**src/rtl/button_debounce_array.sv**
```systemverilog
// Per-channel button debouncer: synchroniser, 4-state stable-count FSM,
// registered level/press/release outputs and a one-shot long-press pulse.
module button_debounce_array #(
  parameter int unsigned N_CH        = 4,
  parameter int unsigned SYNC_STAGES = 2,
  parameter int unsigned STABLE_CNT  = 16,
  parameter int unsigned LONG_CNT    = 1000
) (
  input  logic            clk,
  input  logic            rst,
  input  logic [N_CH-1:0] i_btn,
  output logic [N_CH-1:0] o_level,
  output logic [N_CH-1:0] o_press,
  output logic [N_CH-1:0] o_release,
  output logic [N_CH-1:0] o_long
);

  localparam int unsigned CNT_W  = $clog2(STABLE_CNT + 1);
  localparam int unsigned HOLD_W = (LONG_CNT == 0) ? 1 : $clog2(LONG_CNT + 1);
  localparam logic [CNT_W-1:0]  CNT_MAX  = CNT_W'(STABLE_CNT);
  localparam logic [CNT_W-1:0]  CNT_LAST = CNT_W'(STABLE_CNT - 1);
  localparam logic [HOLD_W-1:0] HOLD_MAX = HOLD_W'(LONG_CNT);
  localparam bit                LONG_EN  = (LONG_CNT != 0);
  localparam bit                SKIP_CHK = (STABLE_CNT == 1);

  typedef enum logic [1:0] {
    IDLE     = 2'd0,
    RISE_CHK = 2'd1,
    PRESSED  = 2'd2,
    FALL_CHK = 2'd3
  } state_t;

  for (genvar g = 0; g < int'(N_CH); g++) begin : g_ch
    logic [SYNC_STAGES-1:0] sync_q;
    logic                   s;
    state_t                 state_q, state_nxt;
    logic [CNT_W-1:0]       cnt_q, cnt_nxt;
    logic [HOLD_W-1:0]      hold_q, hold_nxt;
    logic                   level_q, press_q, release_q, long_q;
    logic                   level_nxt, long_nxt, holding;

    // Metastability synchroniser; only its last stage feeds the FSM
    always_ff @(posedge clk) begin
      if (rst) sync_q <= '0;
      else     sync_q <= {sync_q[SYNC_STAGES-2:0], i_btn[g]};
    end

    assign s = sync_q[SYNC_STAGES-1];

    always_comb begin
      state_nxt = state_q;
      cnt_nxt   = cnt_q;
      hold_nxt  = hold_q;
      long_nxt  = 1'b0;
      level_nxt = 1'b0;
      holding   = (state_q == PRESSED) || (state_q == FALL_CHK);

      case (state_q)
        IDLE: begin
          if (s) begin
            if (SKIP_CHK) begin
              state_nxt = PRESSED;
              cnt_nxt   = '0;
            end else begin
              state_nxt = RISE_CHK;
              cnt_nxt   = CNT_W'(1);
            end
          end
        end
        RISE_CHK: begin
          if (!s) begin
            state_nxt = IDLE;
            cnt_nxt   = '0;
          end else if (cnt_q >= CNT_LAST) begin
            state_nxt = PRESSED;
            cnt_nxt   = '0;
          end else if (cnt_q != CNT_MAX) begin
            cnt_nxt = cnt_q + CNT_W'(1);
          end
        end
        PRESSED: begin
          if (!s) begin
            if (SKIP_CHK) begin
              state_nxt = IDLE;
              cnt_nxt   = '0;
            end else begin
              state_nxt = FALL_CHK;
              cnt_nxt   = CNT_W'(1);
            end
          end
        end
        FALL_CHK: begin
          if (s) begin
            state_nxt = PRESSED;
            cnt_nxt   = '0;
          end else if (cnt_q >= CNT_LAST) begin
            state_nxt = IDLE;
            cnt_nxt   = '0;
          end else if (cnt_q != CNT_MAX) begin
            cnt_nxt = cnt_q + CNT_W'(1);
          end
        end
        default: begin
          state_nxt = IDLE;
          cnt_nxt   = '0;
        end
      endcase

      level_nxt = (state_nxt == PRESSED) || (state_nxt == FALL_CHK);

      // Hold time runs through release bounces; restarts only on a fresh press
      if (holding) begin
        if (hold_q != HOLD_MAX) hold_nxt = hold_q + HOLD_W'(1);
      end else if (state_nxt == PRESSED) begin
        hold_nxt = '0;
      end

      long_nxt = LONG_EN && holding && level_nxt &&
                 (hold_q != HOLD_MAX) && (hold_nxt == HOLD_MAX);
    end

    always_ff @(posedge clk) begin
      if (rst) begin
        state_q   <= IDLE;
        cnt_q     <= '0;
        hold_q    <= '0;
        level_q   <= 1'b0;
        press_q   <= 1'b0;
        release_q <= 1'b0;
        long_q    <= 1'b0;
      end else begin
        state_q   <= state_nxt;
        cnt_q     <= cnt_nxt;
        hold_q    <= hold_nxt;
        level_q   <= level_nxt;
        press_q   <= level_nxt & ~level_q;
        release_q <= ~level_nxt & level_q;
        long_q    <= long_nxt;
      end
    end

    assign o_level[g]   = level_q;
    assign o_press[g]   = press_q;
    assign o_release[g] = release_q;
    assign o_long[g]    = long_q;
  end

endmodule

```
**config.mk**
```make
export PLATFORM = ihp-sg13g2
export DESIGN_NAME = button_debounce_array
export DESIGN_NICKNAME = d
export VERILOG_FILES = /design/src/rtl/button_debounce_array.sv
export SDC_FILE = /design/constraint.sdc
export NUM_CORES = 1
export LEC_CHECK = 0
export ABC_AREA = 1
export BUFFER_PORTS_ARGS = -buffer_cell sg13g2_buf_2
export CAP_MARGIN = 30
export CORE_MARGIN = 22
export CORE_UTILIZATION = 40
export DETAILED_ROUTE_END_ITERATION = 12
export PLACE_DENSITY = 0.69
export SYNTH_ARGS = -nofsm -noshare
export SYNTH_HDL_FRONTEND = slang
export SYNTH_SLANG_ARGS = --single-unit
```
**constraint.sdc**
```tcl
create_clock -name clk -period 2.75 [get_ports clk]
set_clock_uncertainty 0.05 [all_clocks]
set_input_delay 0.55 -clock clk [delete_from_list [all_inputs] [get_ports clk]]
set_output_delay 0.55 -clock clk [all_outputs]
set_load 0.05 [all_outputs]
```
Word-level counts from Yosys, hierarchy flattened
Index checks and enable logic that the tools add are counted.
{"block": "op_classes", "add_sub_neg": 8, "order_cmp": 4, "n_eq_ne": 40, "n_mux": 68, "n_bitwise": 16, "reduce_logical": 28}
{"cell": "two-way mux 10 bit", "n": 12}
{"cell": "two-way mux 5 bit", "n": 24}
{"cell": "one-hot mux 5 bit (4 select lines)", "n": 4}
{"cell": "two-way mux 2 bit", "n": 24}
{"cell": "adder 10 x 1 -> 10 bit (second input constant)", "n": 4}
{"cell": "== test 10 bit (second input constant)", "n": 4}
{"cell": "inequality test 10 bit (second input constant)", "n": 4}
{"cell": "== test 2 bit (second input constant)", "n": 16}
{"cell": "one-hot mux 2 bit (4 select lines)", "n": 4}
{"cell": "adder 5 x 1 -> 5 bit (second input constant)", "n": 4}
{"cell": "greater-or-equal comparator 5 x 4 -> 1 bit (second input constant)", "n": 4}
{"cell": "inequality test 5 bit (second input constant)", "n": 4}
{"cell": "inequality test 2 bit (second input constant)", "n": 8}
{"cell": "logical AND 1 bit", "n": 12}
{"cell": "AND 1 bit", "n": 8}
{"cell": "== test 2 x 1 -> 1 bit (second input constant)", "n": 4}
{"cell": "zero test 2 bit", "n": 4}
{"cell": "logical OR 1 bit", "n": 8}
{"cell": "NOT 1 bit", "n": 8}
{"cell": "AND reduction 2 bit", "n": 4}
{"block": "word_totals", "reg_bits": 92, "inputBits": 6, "output_inout_bits": 16, "wordCells": 196}

Logic depth before layout (Yosys ltp)
Gate-level depths: netlist of run 1.
{"block": "depth", "depth_word": 9, "mapped_depth": 11}

Worst setup path after synthesis of run 1
Ideal clock, no wire load.
{"block": "synth_path", "path_type": "input-to-reg", "from": "input port rst", "to": "register g_ch[0].long_q", "arrival_ns": 1.132, "required_ns": 2.571, "setup_slack_ns": 1.439, "path_stages": 6, "n_path_buf": 1, "cell_sequence": "buf_1 > inv_1 > nand2_1 > nor3_1 > nand3_1 > nor3_1"}
{"item": "start: declaration", "line_no": "10", "text": "input logic rst,"}
{"item": "end signal: assignment", "line_no": "138", "text": "long_q <= long_nxt;"}
{"item": "end: declaration", "line_no": "39", "text": "logic level_q, press_q, release_q, long_q;"}

Final worst setup path of run 1
{"block": "layout_path", "from": "register g_ch[3].cnt_q[0]", "to": "register g_ch[3].long_q"}
{"block": "layout_via", "elab_chain_len": 9, "elab_cells_between_ends": 15, "classes_between": "order compare: 1; eq/ne: 3; mux: 7; reduce/logical: 4"}
{"item": "start: declaration", "line_no": "37", "text": "logic [CNT_W-1:0] cnt_q, cnt_nxt;"}
{"item": "start signal: assignment", "line_no": "133", "text": "cnt_q <= cnt_nxt;"}
{"item": "greater-or-equal comparator 5 x 4 -> 1 bit (*)", "line_no": "74, 96"}
{"item": "two-way mux 2 bit, on equally long branches", "line_no": "96, 74"}
{"item": "two-way mux 2 bit, on equally long branches", "line_no": "93, 71"}
{"item": "one-hot mux 2 bit (4 select lines) (*)", "line_no": "58", "text": "case (state_q)"}
{"item": "== test 2 bit, on equally long branches", "line_no": "109, 114"}
{"item": "two-way mux 10 bit / logical OR 1 bit (equally long branches)", "line_no": "114, 109"}
{"item": "two-way mux 10 bit / logical AND 1 bit (equally long branches)", "line_no": "112, 118"}
{"item": "== test 10 bit / logical AND 1 bit (equally long branches)", "line_no": "119, 118"}
{"item": "logical AND 1 bit (*)", "line_no": "119", "text": "(hold_q != HOLD_MAX) && (hold_nxt == HOLD_MAX);"}
{"item": "end signal: assignment", "line_no": "138"}
{"item": "end: declaration", "line_no": "39"}
Mark *: on every way between the ends. The rest lies on a longest branch, timed or not.
A chain may end at the register's enable or synchronous reset.

==> results by group, run 1 <==
Outcome
  – Status: finished, violations left
  – Failing checks: max-fanout violations

Die
  – Site Rows: 37
  – Die Span X: approximately 180 µm
  – Tapcells: 0
  – Die area: roughly 0.034 mm²
  – Die Y: around 180 µm
  – Initial Util: between 40 and 50%
  – I/O pin count: 22
  – Total core area: between 0.015 and 0.02 mm²

Route
  – Pre-antenna DRT Iters: 4
  – Routed vias/inst: around 5.3
  – DR WL/cell: between 15 and 20 µm
  – Metal4 Routed Length: approximately 240 µm
  – Metal2 wire length: about 6.8 mm
  – Post-Route WL: 11.7 mm
  – WL Metal3: 4.62 mm
  – DRC viols: 0
  – Initial drt markers: 130
  – Antenna Nets Post-Route: 0
  – Total number of vias: approximately 3400

Critical path
  – Worst R2R Start: g_ch[3].cnt_q[0]
  – CP Cell Sequence: nand2_1 -> nor2_1 -> nand3_1 -> a21oi_1 -> nand2_1 -> nor2_1 -> nand3_1 -> nor2_1
  – Worst setup EP type: register
  – Critical path's largest stage delay: 330 ps
  – CP max FO: 7
  – Critical path class: reg -> reg
  – Critical path's most frequent cell: nor2_1
  – Data required, critical path: ~2900 ps
  – CP arrival: 1590 ps
  – CP max-delay cell: nand3_1
  – CP Launch Point: g_ch[3].cnt_q[0]
  – CP startpoint kind: register

GRT
  – GR Overflow Total: 0
  – Vias in the first global route: between 3000 and 4000
  – Largest net degree at the start of global routing: 17
  – Initial antenna violation count: 0
  – First-pass GRT wire length: slightly below 20 mm
  – Tot GR Track Use: about 5%

Job
  – # Max-Cap Violations: 0

Clock tree
  – Clock transition at path regs: roughly 30 ps
  – Clock sinks: 84
  – Clock latency on the worst-skew pair: 300 ps
  – Post-CTS Setup Repair Bufs: 0
  – H-tree levels: 4
  – Clk root buf: buf_8
  – Total CTS buffers: 17
  – Post-CTS Resized: 0
  – Number of hold buffers added after cts: 0
  – Clk buf depth: 2
  – CTS tree: built

STA
  – Max-fanout violation count: 1
  – Max-slew violation count: 0
  – Setup WS post-layout: around 1300 ps
  – Slew headroom: 84.8%
  – F_max: 0.680 GHz
  – RSZ-0062 raised after global routing: false
  – Fin crit share: between 50% and 60%
  – Hold_ws: approximately 210 ps
  – Final hold violation count: 0
  – Period minus WS final: 1470 ps
  – TNS Setup: 0 ps
  – Setup violators final: 0
  – Worst-Margin Slew: about 380 ps

Hold path
  – HP Class: reg -> reg
  – Worst Hold Launch: g_ch[2].sync_q[0]

Power and ir drop
  – PD cells: 322 mW/mm²
  – VDD IR-drop max: around 3200 µV
  – Total power: 2.99 mW
  – Leakage power: between 600 and 700 nW

Finish
  – Final nets: 648
  – Area grow syn2layout: 17.6%
  – Fillers: around 1200
  – Share of layout cells above drive strength 1: just under 9%
  – ANT cells: 0

Synth
  – Top cell type's share of synthesized area: a little over half
  – #FFs+latches synth: 84
  – Mean Syn Cell Area: ~15 µm²
  – Synth cell types: 29
  – Yosys synthesis warning count: 1
  – Sequential share of the synthesized area: between 50% and 60%
  – Cell area after synthesis: 0.00791 mm²
  – Top cells by area, synth: dfrbpq_1 (52%), nand2_1 (8.6%), nor2_1 (7.3%)
  – Leading area contributor after synthesis: dfrbpq_1
  – Mapped Cells: 536

Placement
  – Input/output buffers: 21
  – Placer Congestion: approximately 0.47
  – Pre-CTS WS: 1000 ps
  – Hpwl dp: approximately 9 mm
registers in the layout, indices dropped and copies added (netlist names):
register,cells
g_ch.cnt_q,16
g_ch.release_q,4
g_ch.press_q,4
g_ch.long_q,4
g_ch.state_q,8
g_ch.hold_q,40
g_ch.sync_q,8
critical path: cells and delay by family (launching register included):
kind | cells | cell delay [ps]
AOI/OAI and AO/OA | 1 | 160
DFF | 1 | 200
and+or+nand+nor | 7 | 930
path summary, 6_finish.rpt:
path,slack [ps],to,cells after the start
setup / recovery,1280,g_ch[3].long_q,8
hold / removal,210,g_ch[2].sync_q[1],1
setup reg to reg,1280,g_ch[3].long_q,8
hold reg to reg,210,g_ch[2].sync_q[1],1
synthesized netlist by cell type:
cell type   n
dfrbpq_1   84
nor4_1      8
inv_2       1
nand2_2     5
buf_2       2
buf_16      1
a22oi_1     4
inv_1      59
nand2_1    94
xnor2_1     7
nand2b_1    7
and2_1      9
and3_1      8
nand2b_2    1
nor2b_2     3
nor2_1     79
nand3_1    27
nor3_1     24
o21ai_1    17
nand4_1     3
nor2b_1    22
nor2_2      5
nor3_2      4
a21oi_1    30
buf_8       3
a221oi_1    3
buf_1      24
tiehi       1
nor4_2      1
cell type report:
type                    instances  area (µm²)  area share, %
clock buffers                  17         749           8.06
clock inverters                12        65.3          0.702
inverters                      60         328           3.53
multi-input cells             361        3150           33.8
flip-flops and latches         84        4120           44.2
tie cells                      84         610           6.55
repair buffers                 34         285           3.06
metrics by stage:
stage / cells / instance area, µm² / util [%]
finish: 652 / 9300 / 47.4
global route: 652 / 9300 / 47.4
CTS: 652 / 9300 / 47.4
detailed placement: 623 / 8490 / 43.3
global placement: 623 / 8490 / 43.3
floorplan: 619 / 8510 / -
where the power goes:
part           switching [mW]  internal (mW)
combinational          0.0352         0.0120
sequential            0.00438           1.67
clock                   0.394          0.883
total                   0.433           2.56
placed cells by master, fill, tap and decap left out, types with 16 or more instances in the layout:
cell type,n
tiehi,84
nand2_1,94
buf_2,21
inv_1,71
a21oi_1,30
nand3_1,27
nor2_1,79
dfrbpq_1,84
o21ai_1,17
nor2b_1,22
nor3_1,24
buf_16,16
cell families after synthesis:
| family | synth area share (%) |
|---|---|
| other | 0.0918 |
| and+or+nand+nor | 32.0 |
| buffers and inverters | 8.05 |
| xor gates and xnor gates | 1.29 |
| AOI/OAI and AO/OA | 6.49 |
| DFF | 52.0 |
per-layer routing:
layer	up-vias	track usage, %	share of wire (%)
Metal5	-	0	0
Metal2	1474	13.6	58
Metal3	56	7.03	40
Metal4	0	0.0534	2.0
Metal1	1910	-	-
Note: power is estimated with default switching activity, not from simulation.
==> inputs of run 2 (changes only) <==
--- a/config.mk
+++ b/config.mk
@@ -5,13 +5,13 @@
 export SDC_FILE = /design/constraint.sdc
 export NUM_CORES = 1
 export LEC_CHECK = 0
-export ABC_AREA = 1
+export ABC_AREA = 0
 export BUFFER_PORTS_ARGS = -buffer_cell sg13g2_buf_2
 export CAP_MARGIN = 30
 export CORE_MARGIN = 22
 export CORE_UTILIZATION = 40
 export DETAILED_ROUTE_END_ITERATION = 12
-export PLACE_DENSITY = 0.69
+export PLACE_DENSITY = 0.71
 export SYNTH_ARGS = -nofsm -noshare
 export SYNTH_HDL_FRONTEND = slang
 export SYNTH_SLANG_ARGS = --single-unit
==> constraint.sdc (replaced) <==
create_clock -name clk -period 1.2 [get_ports clk]
set_clock_uncertainty 0.05 [all_clocks]
set_input_delay 0.24 -clock clk [delete_from_list [all_inputs] [get_ports clk]]
set_output_delay 0.24 -clock clk [all_outputs]
set_load 0.05 [all_outputs]
==> run 2 against run 1 <==
Effect of this change: the run still ends with max-fanout violations unresolved; combinational power increased by 150%; via count up 0.78%; global-route usage is 0.12 points lower; cell count shrank 3.5%; critical path depth shrank 2; hold slack got worse by 160 ps; synthesized cell count shrank 7.8%; sequential share of layout area fell by 1.6 points; largest power group unchanged.
==> results by group, run 2 <==
Clock tree
  – Clock transition at path regs: 30 ps (about the same)
  – Total CTS buffers: 17 (unchanged)
  – Clock latency on the worst-skew pair: 300 ps (about the same)
  – H-tree levels: 4 (unchanged)
  – Clk buf depth: 2 (unchanged)
  – CTS tree: built (unchanged)
  – Clock sinks: 84 (unchanged)
  – Clk root buf: buf_8 (unchanged)

STA
  – RSZ-0062 raised after global routing: true (was false)
  – F_max: 0.870 GHz (was 0.680 GHz)
  – Period minus WS final: 1150 ps (was 1470 ps)
  – Final hold violation count: 0 (unchanged)
  – Max-slew violation count: 0 (unchanged)
  – Fin crit share: 95.8% (was 53.5%)
  – Setup WS post-layout: 49.9 ps (was 1280 ps)
  – Worst-Margin Slew: 176 ps (was 382 ps)
  – Setup violators final: 0 (unchanged)
  – Slew headroom: 93.0% (was 84.8%)
  – TNS Setup: 0 ps (unchanged)
  – Max-fanout violation count: 1 (unchanged)

Route
  – Routed vias/inst: 5.51 (was 5.28)
  – Antenna Nets Post-Route: 0 (unchanged)
  – Total number of vias: 3467 (was 3440)
  – DR WL/cell: 18.8 µm (was 17.9 µm)
  – DR top layer: Metal4 (unchanged)
  – Pre-antenna DRT Iters: 4 (unchanged)
  – Post-Route WL: 11.8 mm (was 11.7 mm)
  – DRC viols: 0 (unchanged)
  – Metal4 Routed Length: 196 µm (was 239 µm)
  – WL Metal3: 4.78 mm (was 4.62 mm)
  – Metal2 wire length: 6.87 mm (was 6.80 mm)
  – Initial drt markers: 119 (was 130)

Synth
  – Synth cell types: 32 (was 29)
  – Most common cell in the netlist: dfrbpq_1 (was nand2_1)
  – Mean Syn Cell Area: 16.2 µm² (was 14.8 µm²)
  – Sequential share of the synthesized area: 51.5% (was 52.0%)
  – Yosys synthesis warning count: 1 (unchanged)
  – Top cells by count, synth: dfrbpq_1 (84), nor2_1 (55), nand2_1 (51) (was nand2_1 (94), dfrbpq_1 (84), nor2_1 (79))
  – Leading area contributor after synthesis: dfrbpq_1 (unchanged)
  – Cell area after synthesis: 0.00799 mm² (was 0.00791 mm²)
  – Post-synthesis compound-gate area fraction: 8.05% (was 6.49%)
  – #FFs+latches synth: 84 (unchanged)
  – Post-synthesis simple-gate area fraction: 26.7% (was 32.0%)
  – Mux contribution to synthesized area: 3.43% (was 0%)
  – Mapped Cells: 494 (was 536)
  – XOR/XNOR share of the synthesized area: 3.63% (was 1.29%)
  – Top cell type's share of synthesized area: 51.5% (was 52.0%)
  – Top cells by area, synth: dfrbpq_1 (52%), nor2_1 (5.0%), nand2_1 (4.6%) (was dfrbpq_1 (52%), nand2_1 (8.6%), nor2_1 (7.3%))
  – Synth Flop Type: dfrbpq_1 (unchanged)
  – Combinational family with the most area after synthesis: simple AND/OR/NAND/NOR gates (unchanged)

Finish
  – Largest regs: g_ch.hold_q (40), g_ch.cnt_q (16) (unchanged)
  – Area grow syn2layout: 20.8% (was 17.6%)
  – Commonest non-fill, non-tap cell in the layout: tiehi (was nand2_1)
  – Fillers: 1153 (was 1173)
  – Largest register FFs: 40 (unchanged)
  – Finished Core Util: 48.9% (was 47.4%)
  – Commonest non-fill, non-tap cells in the layout: tiehi (84), dfrbpq_1 (81), nor2_1 (55), nand2_1 (50), buf_1 (35) (was nand2_1 (94), dfrbpq_1 (84), tiehi (84), nor2_1 (79), inv_1 (71))
  – Top reg by flops: g_ch.hold_q (unchanged)
  – ANT cells: 0 (unchanged)
  – Register area: 0.00412 mm² (about the same)
  – Area occupied by multi-input gates: 0.00339 mm² (was 0.00315 mm²)
  – Final nets: 625 (was 648)
  – Share of layout cells above drive strength 1: 11.3% (was 8.90%)

Placement
  – Placer Congestion: 0.471 (was 0.474)
  – Hpwl dp: 8.67 mm (was 8.98 mm)
  – Input/output buffers: 21 (unchanged)
  – Pre-CTS WS: -10.3 ps (was 1000 ps)

Die
  – Initial Util: 40.5% (was 40.3%)
  – Die Span X: 185 µm (about the same)
  – Die Y: 185 µm (about the same)
  – Total core area: 0.0197 mm² (was 0.0196 mm²)
  – Site Rows: 37 (unchanged)
  – Tapcells: 0 (unchanged)
  – I/O pin count: 22 (unchanged)
  – Die area: 0.0344 mm² (was 0.0341 mm²)

Critical path
  – CP startpoint kind: register (unchanged)
  – CP arrival: 1280 ps (was 1590 ps)
  – Data required, critical path: 1330 ps (was 2870 ps)
  – Worst setup EP type: register (unchanged)
  – CP max FO: 8 (was 7)
  – Critical path class: reg -> reg (unchanged)

Hold path
  – HP Class: in -> reg (was reg -> reg)

GRT
  – Tot GR Track Use: 4.84% (was 4.96%)
  – First-pass GRT wire length: 19.4 mm (was 19.6 mm)
  – Vias in the first global route: 3446 (was 3393)
  – Largest net degree at the start of global routing: 17 (unchanged)
  – GR Overflow Total: 0 (unchanged)
  – Initial antenna violation count: 0 (unchanged)

Power and ir drop
  – VDD IR-drop max: 9830 µV (was 3250 µV)
  – Total power: 6.86 mW (was 2.99 mW)
  – Leakage power: 677 nW (was 683 nW)
  – PD cells: 711 mW/mm² (was 322 mW/mm²)

Job
  – # Max-Cap Violations: 0 (unchanged)

Outcome
  – Status: finished, violations left (unchanged)
  – Failing checks: max-fanout violations (unchanged)
## run 2: cell count changes in the layout (fill, tap and decap cells not counted), moves of 10 or more
cell and change:
a22oi_1 +17, nor2_1 -24, buf_1 +22, nand4_1 +10
mux2_1 +14, inv_1 -44, nand2_1 -44, buf_2 +13
## run 2: through the flow
| step | instances | hold WS (ps) | instance area (µm²) |
|---|---|---|---|
| 6_report | 629 | 48.8 | 9660 |
| 5_1_grt | 629 | 6.71 | 9660 |
| 4_1_cts | 620 | 42.2 | 9500 |
| 3_5_place_dp | 591 | 199 | 8690 |
| 3_3_place_gp | 590 | 201 | 8680 |
| 2_1_floorplan | 577 | 196 | 8590 |
## run 2: worst paths after layout
kind	start	slack, ps	cells after the start	to
min	i_btn[2]	50	2	g_ch[2].sync_q[0]
max	g_ch[2].cnt_q[0]	50	6	g_ch[2].long_q
max reg2reg	g_ch[2].cnt_q[0]	50	6	g_ch[2].long_q
min reg2reg	g_ch[3].sync_q[0]	210	1	g_ch[3].sync_q[1]
## run 2: repair_timing
| action | 4_1_cts | 5_1_grt |
|---|---|---|
| gates resized for setup | 1 | 15 |
| endpoints found under the setup margin | 3 | 26 |
| setup buffers | 0 | 9 |
| hold buffers | 0 | 0 |
| pin swaps | 0 | 7 |
## run 2: cell families (layout without fill, tap and decap cells)
group	Yosys count	count (layout)
other cells	1	84
flops	84	84
mux	15	15
xor+xnor	20	20
simple gates	242	242
compound gates	66	66
buf+inv	66	118
## run 2: report_power, final
group          internal (mW)  total [mW]  switching, mW
Combinational         0.0385       0.118         0.0798
Sequential              3.82        3.83         0.0139
Clock                   2.02        2.92          0.892
Total                   5.88        6.86          0.985
## run 2: routing by layer
metal / track usage (%) / vias to the layer above
Metal1: - / 1897
Metal2: 12.7 / 1525
Metal3: 7.30 / 45
Metal4: 0 / 0
Metal5: 0 / -
## run 2: final cells by class
| type | count | share of cell area, % |
|---|---|---|
| Clock buffer | 17 | 7.76 |
| Clock inverter | 12 | 0.676 |
| Inverter | 16 | 0.921 |
| Multi-Input combinational cell | 343 | 35.1 |
| Sequential cell | 84 | 42.7 |
| Tie cell | 84 | 6.31 |
| Timing Repair Buffer | 73 | 6.52 |
## run 2: critical path, cell delays in order, from the launching register on
cell and delay (ps):
dfrbpq_1 230, nand3_1 130, buf_4 110, or4_1 280, nand2_1 70, mux2_1 110
nor4_1 50
==> inputs of run 3 (changes only) <==
--- a/config.mk
+++ b/config.mk
@@ -8,10 +8,12 @@
 export ABC_AREA = 0
 export BUFFER_PORTS_ARGS = -buffer_cell sg13g2_buf_2
 export CAP_MARGIN = 30
+export CELL_PAD_IN_SITES_DETAIL_PLACEMENT = 1
+export CELL_PAD_IN_SITES_GLOBAL_PLACEMENT = 1
 export CORE_MARGIN = 22
 export CORE_UTILIZATION = 40
 export DETAILED_ROUTE_END_ITERATION = 12
-export PLACE_DENSITY = 0.71
+export PLACE_DENSITY = 0.83
 export SYNTH_ARGS = -nofsm -noshare
 export SYNTH_HDL_FRONTEND = slang
 export SYNTH_SLANG_ARGS = --single-unit
==> constraint.sdc (replaced) <==
create_clock -name clk -period 1.2 [get_ports clk]
set_clock_uncertainty 0.05 [all_clocks]
set_input_delay 0.24 -clock clk [delete_from_list [all_inputs] [get_ports clk]]
set_output_delay 0.24 -clock clk [all_outputs]
set_load 0.01 [all_outputs]
==> run 3 against run 2 <==
Effect of this change: the run still ends with max-fanout violations unresolved; final area about the same; critical path depth down 2; largest cell class unchanged; critical endpoint unchanged; count of clock-buffer cells in the layout unchanged; utilization hardly changed.
==> results by group, run 3 (same netlist as run 2, synthesis figures left out) <==
STA
  – F_max: 0.866 GHz (was 0.870 GHz)
  – Fin crit share: 96.2% (was 95.8%)
  – Worst-Margin Slew: 281 ps (was 176 ps)
  – Max-fanout violation count: 1 (unchanged)
  – Final hold violation count: 0 (unchanged)
  – Max-slew violation count: 0 (unchanged)
  – Setup violators final: 0 (unchanged)
  – RSZ-0062 raised after global routing: true (unchanged)
  – Slew headroom: 88.8% (was 93.0%)
  – Period minus WS final: 1150 ps (about the same)
  – Setup WS post-layout: 45.1 ps (was 49.9 ps)

Finish
  – Final Non-Filler Cells: 633 (was 629)
  – Top reg by flops: g_ch.hold_q (unchanged)
  – Finished Core Util: 49.0% (was 48.9%)
  – Largest register FFs: 40 (unchanged)
  – Register area: 0.00413 mm² (was 0.00412 mm²)
  – Commonest non-fill, non-tap cells in the layout: tiehi (84), dfrbpq_1 (77), nor2_1 (55), nand2_1 (51), buf_1 (42) (was tiehi (84), dfrbpq_1 (81), nor2_1 (55), nand2_1 (50), buf_1 (35))
  – Share of layout cells above drive strength 1: 10.9% (was 11.3%)
  – Fillers: 1380 (was 1153)
  – Final nets: 629 (was 625)
  – Area occupied by multi-input gates: 0.00338 mm² (was 0.00339 mm²)
  – Commonest non-fill, non-tap cell in the layout: tiehi (unchanged)
  – ANT cells: 0 (unchanged)
  – Area grow syn2layout: 20.9% (was 20.8%)
  – Fin area: 0.00966 mm² (about the same)
  – Largest regs: g_ch.hold_q (40), g_ch.cnt_q (16) (unchanged)

Route
  – Total number of vias: 3588 (was 3467)
  – DRC viols: 0 (unchanged)
  – Pre-antenna DRT Iters: 4 (unchanged)
  – DR WL/cell: 22.9 µm (was 18.8 µm)
  – Post-Route WL: 14.5 mm (was 11.8 mm)
  – Routed vias/inst: 5.67 (was 5.51)
  – Initial drt markers: 203 (was 119)
  – Antenna Nets Post-Route: 0 (unchanged)

Clock tree
  – H-tree levels: 4 (unchanged)
  – Total CTS buffers: 17 (unchanged)
  – Clk root buf: buf_8 (unchanged)
  – Clock transition at path regs: 30 ps (about the same)
  – Clock latency on the worst-skew pair: 300 ps (about the same)
  – CTS tree: built (unchanged)
  – Clk buf depth: 2 (unchanged)
  – Number of hold buffers added after cts: 0 (unchanged)
  – Clock sinks: 84 (unchanged)

Power and ir drop
  – Clock power share: 42.8% (was 42.5%)
  – Switching Share: 14.9% (was 14.4%)
  – Reg power frac: 55.5% (was 55.8%)
  – Total power: 6.90 mW (was 6.86 mW)
  – Switching pwr: 1.03 mW (was 985 µW)
  – Int Pwr: 5.87 mW (was 5.88 mW)
  – PD cells: 714 mW/mm² (was 711 mW/mm²)
  – Comb pwr share: 1.7% (about the same)
  – VDD IR-drop max: 13600 µV (was 9830 µV)
  – Leakage power: 609 nW (was 677 nW)

GRT
  – First-pass GRT wire length: 22.9 mm (was 19.4 mm)
  – Initial antenna violation count: 0 (unchanged)
  – GR Overflow Total: 0 (unchanged)
  – Vias in the first global route: 3633 (was 3446)
  – Largest net degree at the start of global routing: 17 (unchanged)
  – Tot GR Track Use: 5.80% (was 4.84%)

Critical path
  – Worst setup EP type: register (unchanged)
  – Data required, critical path: 1310 ps (was 1330 ps)
  – R2R cell count: 4 (was 6)
  – Worst R2R Start: g_ch[2].hold_q[5] (was g_ch[2].cnt_q[0])
  – Flop-to-flop setup slack: 50 ps (about the same)
  – Critical path class: reg -> reg (unchanged)
  – CP max FO: 4 (was 8)
  – CP startpoint kind: register (unchanged)
  – CP arrival: 1270 ps (was 1280 ps)
  – R2R Path End: g_ch[2].long_q (unchanged)

Placement
  – Placer Congestion: 0.476 (was 0.471)
  – Dpl cell area: 0.00867 mm² (was 0.00869 mm²)
  – Hpwl dp: 10.5 mm (was 8.67 mm)
  – DP Cell Count: 592 (was 591)
  – Pre-CTS WS: 12.8 ps (was -10.3 ps)
  – Input/output buffers: 21 (unchanged)

Outcome
  – Status: finished, violations left (unchanged)
  – Failing checks: max-fanout violations (unchanged)

Die
  – Tapcells: 0 (unchanged)
  – Initial Util: 40.5% (unchanged)
  – Site Rows: 37 (unchanged)
  – Total core area: 0.0197 mm² (unchanged)
  – I/O pin count: 22 (unchanged)
  – Die area: 0.0344 mm² (unchanged)
  – Die Y: 185 µm (unchanged)
  – Die Span X: 185 µm (unchanged)

Hold path
  – Hold depth: 2 (unchanged)
  – Hold Path End: g_ch[1].sync_q[0] (was g_ch[2].sync_q[0])
  – Worst Hold Launch: i_btn[1] (was i_btn[2])
  – HP Class: in -> reg (unchanged)

Job
  – # Max-Cap Violations: 0 (unchanged)
run 3: how the worst max path moves through the flow:
stage	startpoint	to	depth (start not counted)
after floorplan	g_ch[2].hold_q[0]	g_ch[2].hold_q[7]	8
after CTS	g_ch[3].hold_q[0]	g_ch[3].hold_q[8]	6
final	g_ch[2].hold_q[5]	g_ch[2].long_q	4
after global placement	g_ch[3].state_q[1]	g_ch[3].long_q	5
after detailed placement	g_ch[0].cnt_q[1]	g_ch[0].hold_q[3]	6
after global routing	g_ch[2].hold_q[5]	g_ch[2].long_q	4
run 3: final cells by class:
| type | instances | area share [%] |
|---|---|---|
| Sequential cell | 84 | 42.7 |
| Multi-Input combinational cell | 343 | 35.0 |
| Inverter | 16 | 0.901 |
| Clock buffer | 17 | 7.76 |
| Timing Repair Buffer | 77 | 6.61 |
| Tie cell | 84 | 6.31 |
| Clock inverter | 12 | 0.676 |
run 3: worst max-delay path: stages (launching register included):
cell	delay (ps)
dfrbpq_1	220
nand3_1	170
nor3_1	210
mux2_1	230
nor4_1	140
run 3: repair_timing:
| item | CTS | global route |
|---|---|---|
| setup buffers | 0 | 13 |
| setup endpoints to repair | 2 | 38 |
| cloned | 0 | 0 |
| pin swaps | 0 | 14 |
| resized for setup | 2 | 21 |
run 3: power by group through the flow:
stage	sequential (mW)	combinational (mW)	clock [mW]
detailed placement	3.86	0.111	0
finish	3.83	0.118	2.95
global route	3.83	0.135	3.12
floorplan	3.86	0.0847	0
global placement	3.86	0.110	0
CTS	3.83	0.113	3.00
run 3: through the flow:
stage / TNS [ps] / hold WS, ps
2_1_floorplan: 0 / 196
3_3_place_gp: 0 / 200
3_5_place_dp: 0 / 204
4_1_cts: 0 / 27.9
5_1_grt: -76.6 / 19.3
6_report: 0 / 44.1
run 3: layer usage:
metal	up-vias	routed length, µm	GRT usage (%)
Metal2	1651	9140	17.0
Metal4	0	206	0
Metal3	36	5150	7.35
Metal1	1901	-	-
Metal5	-	0	0
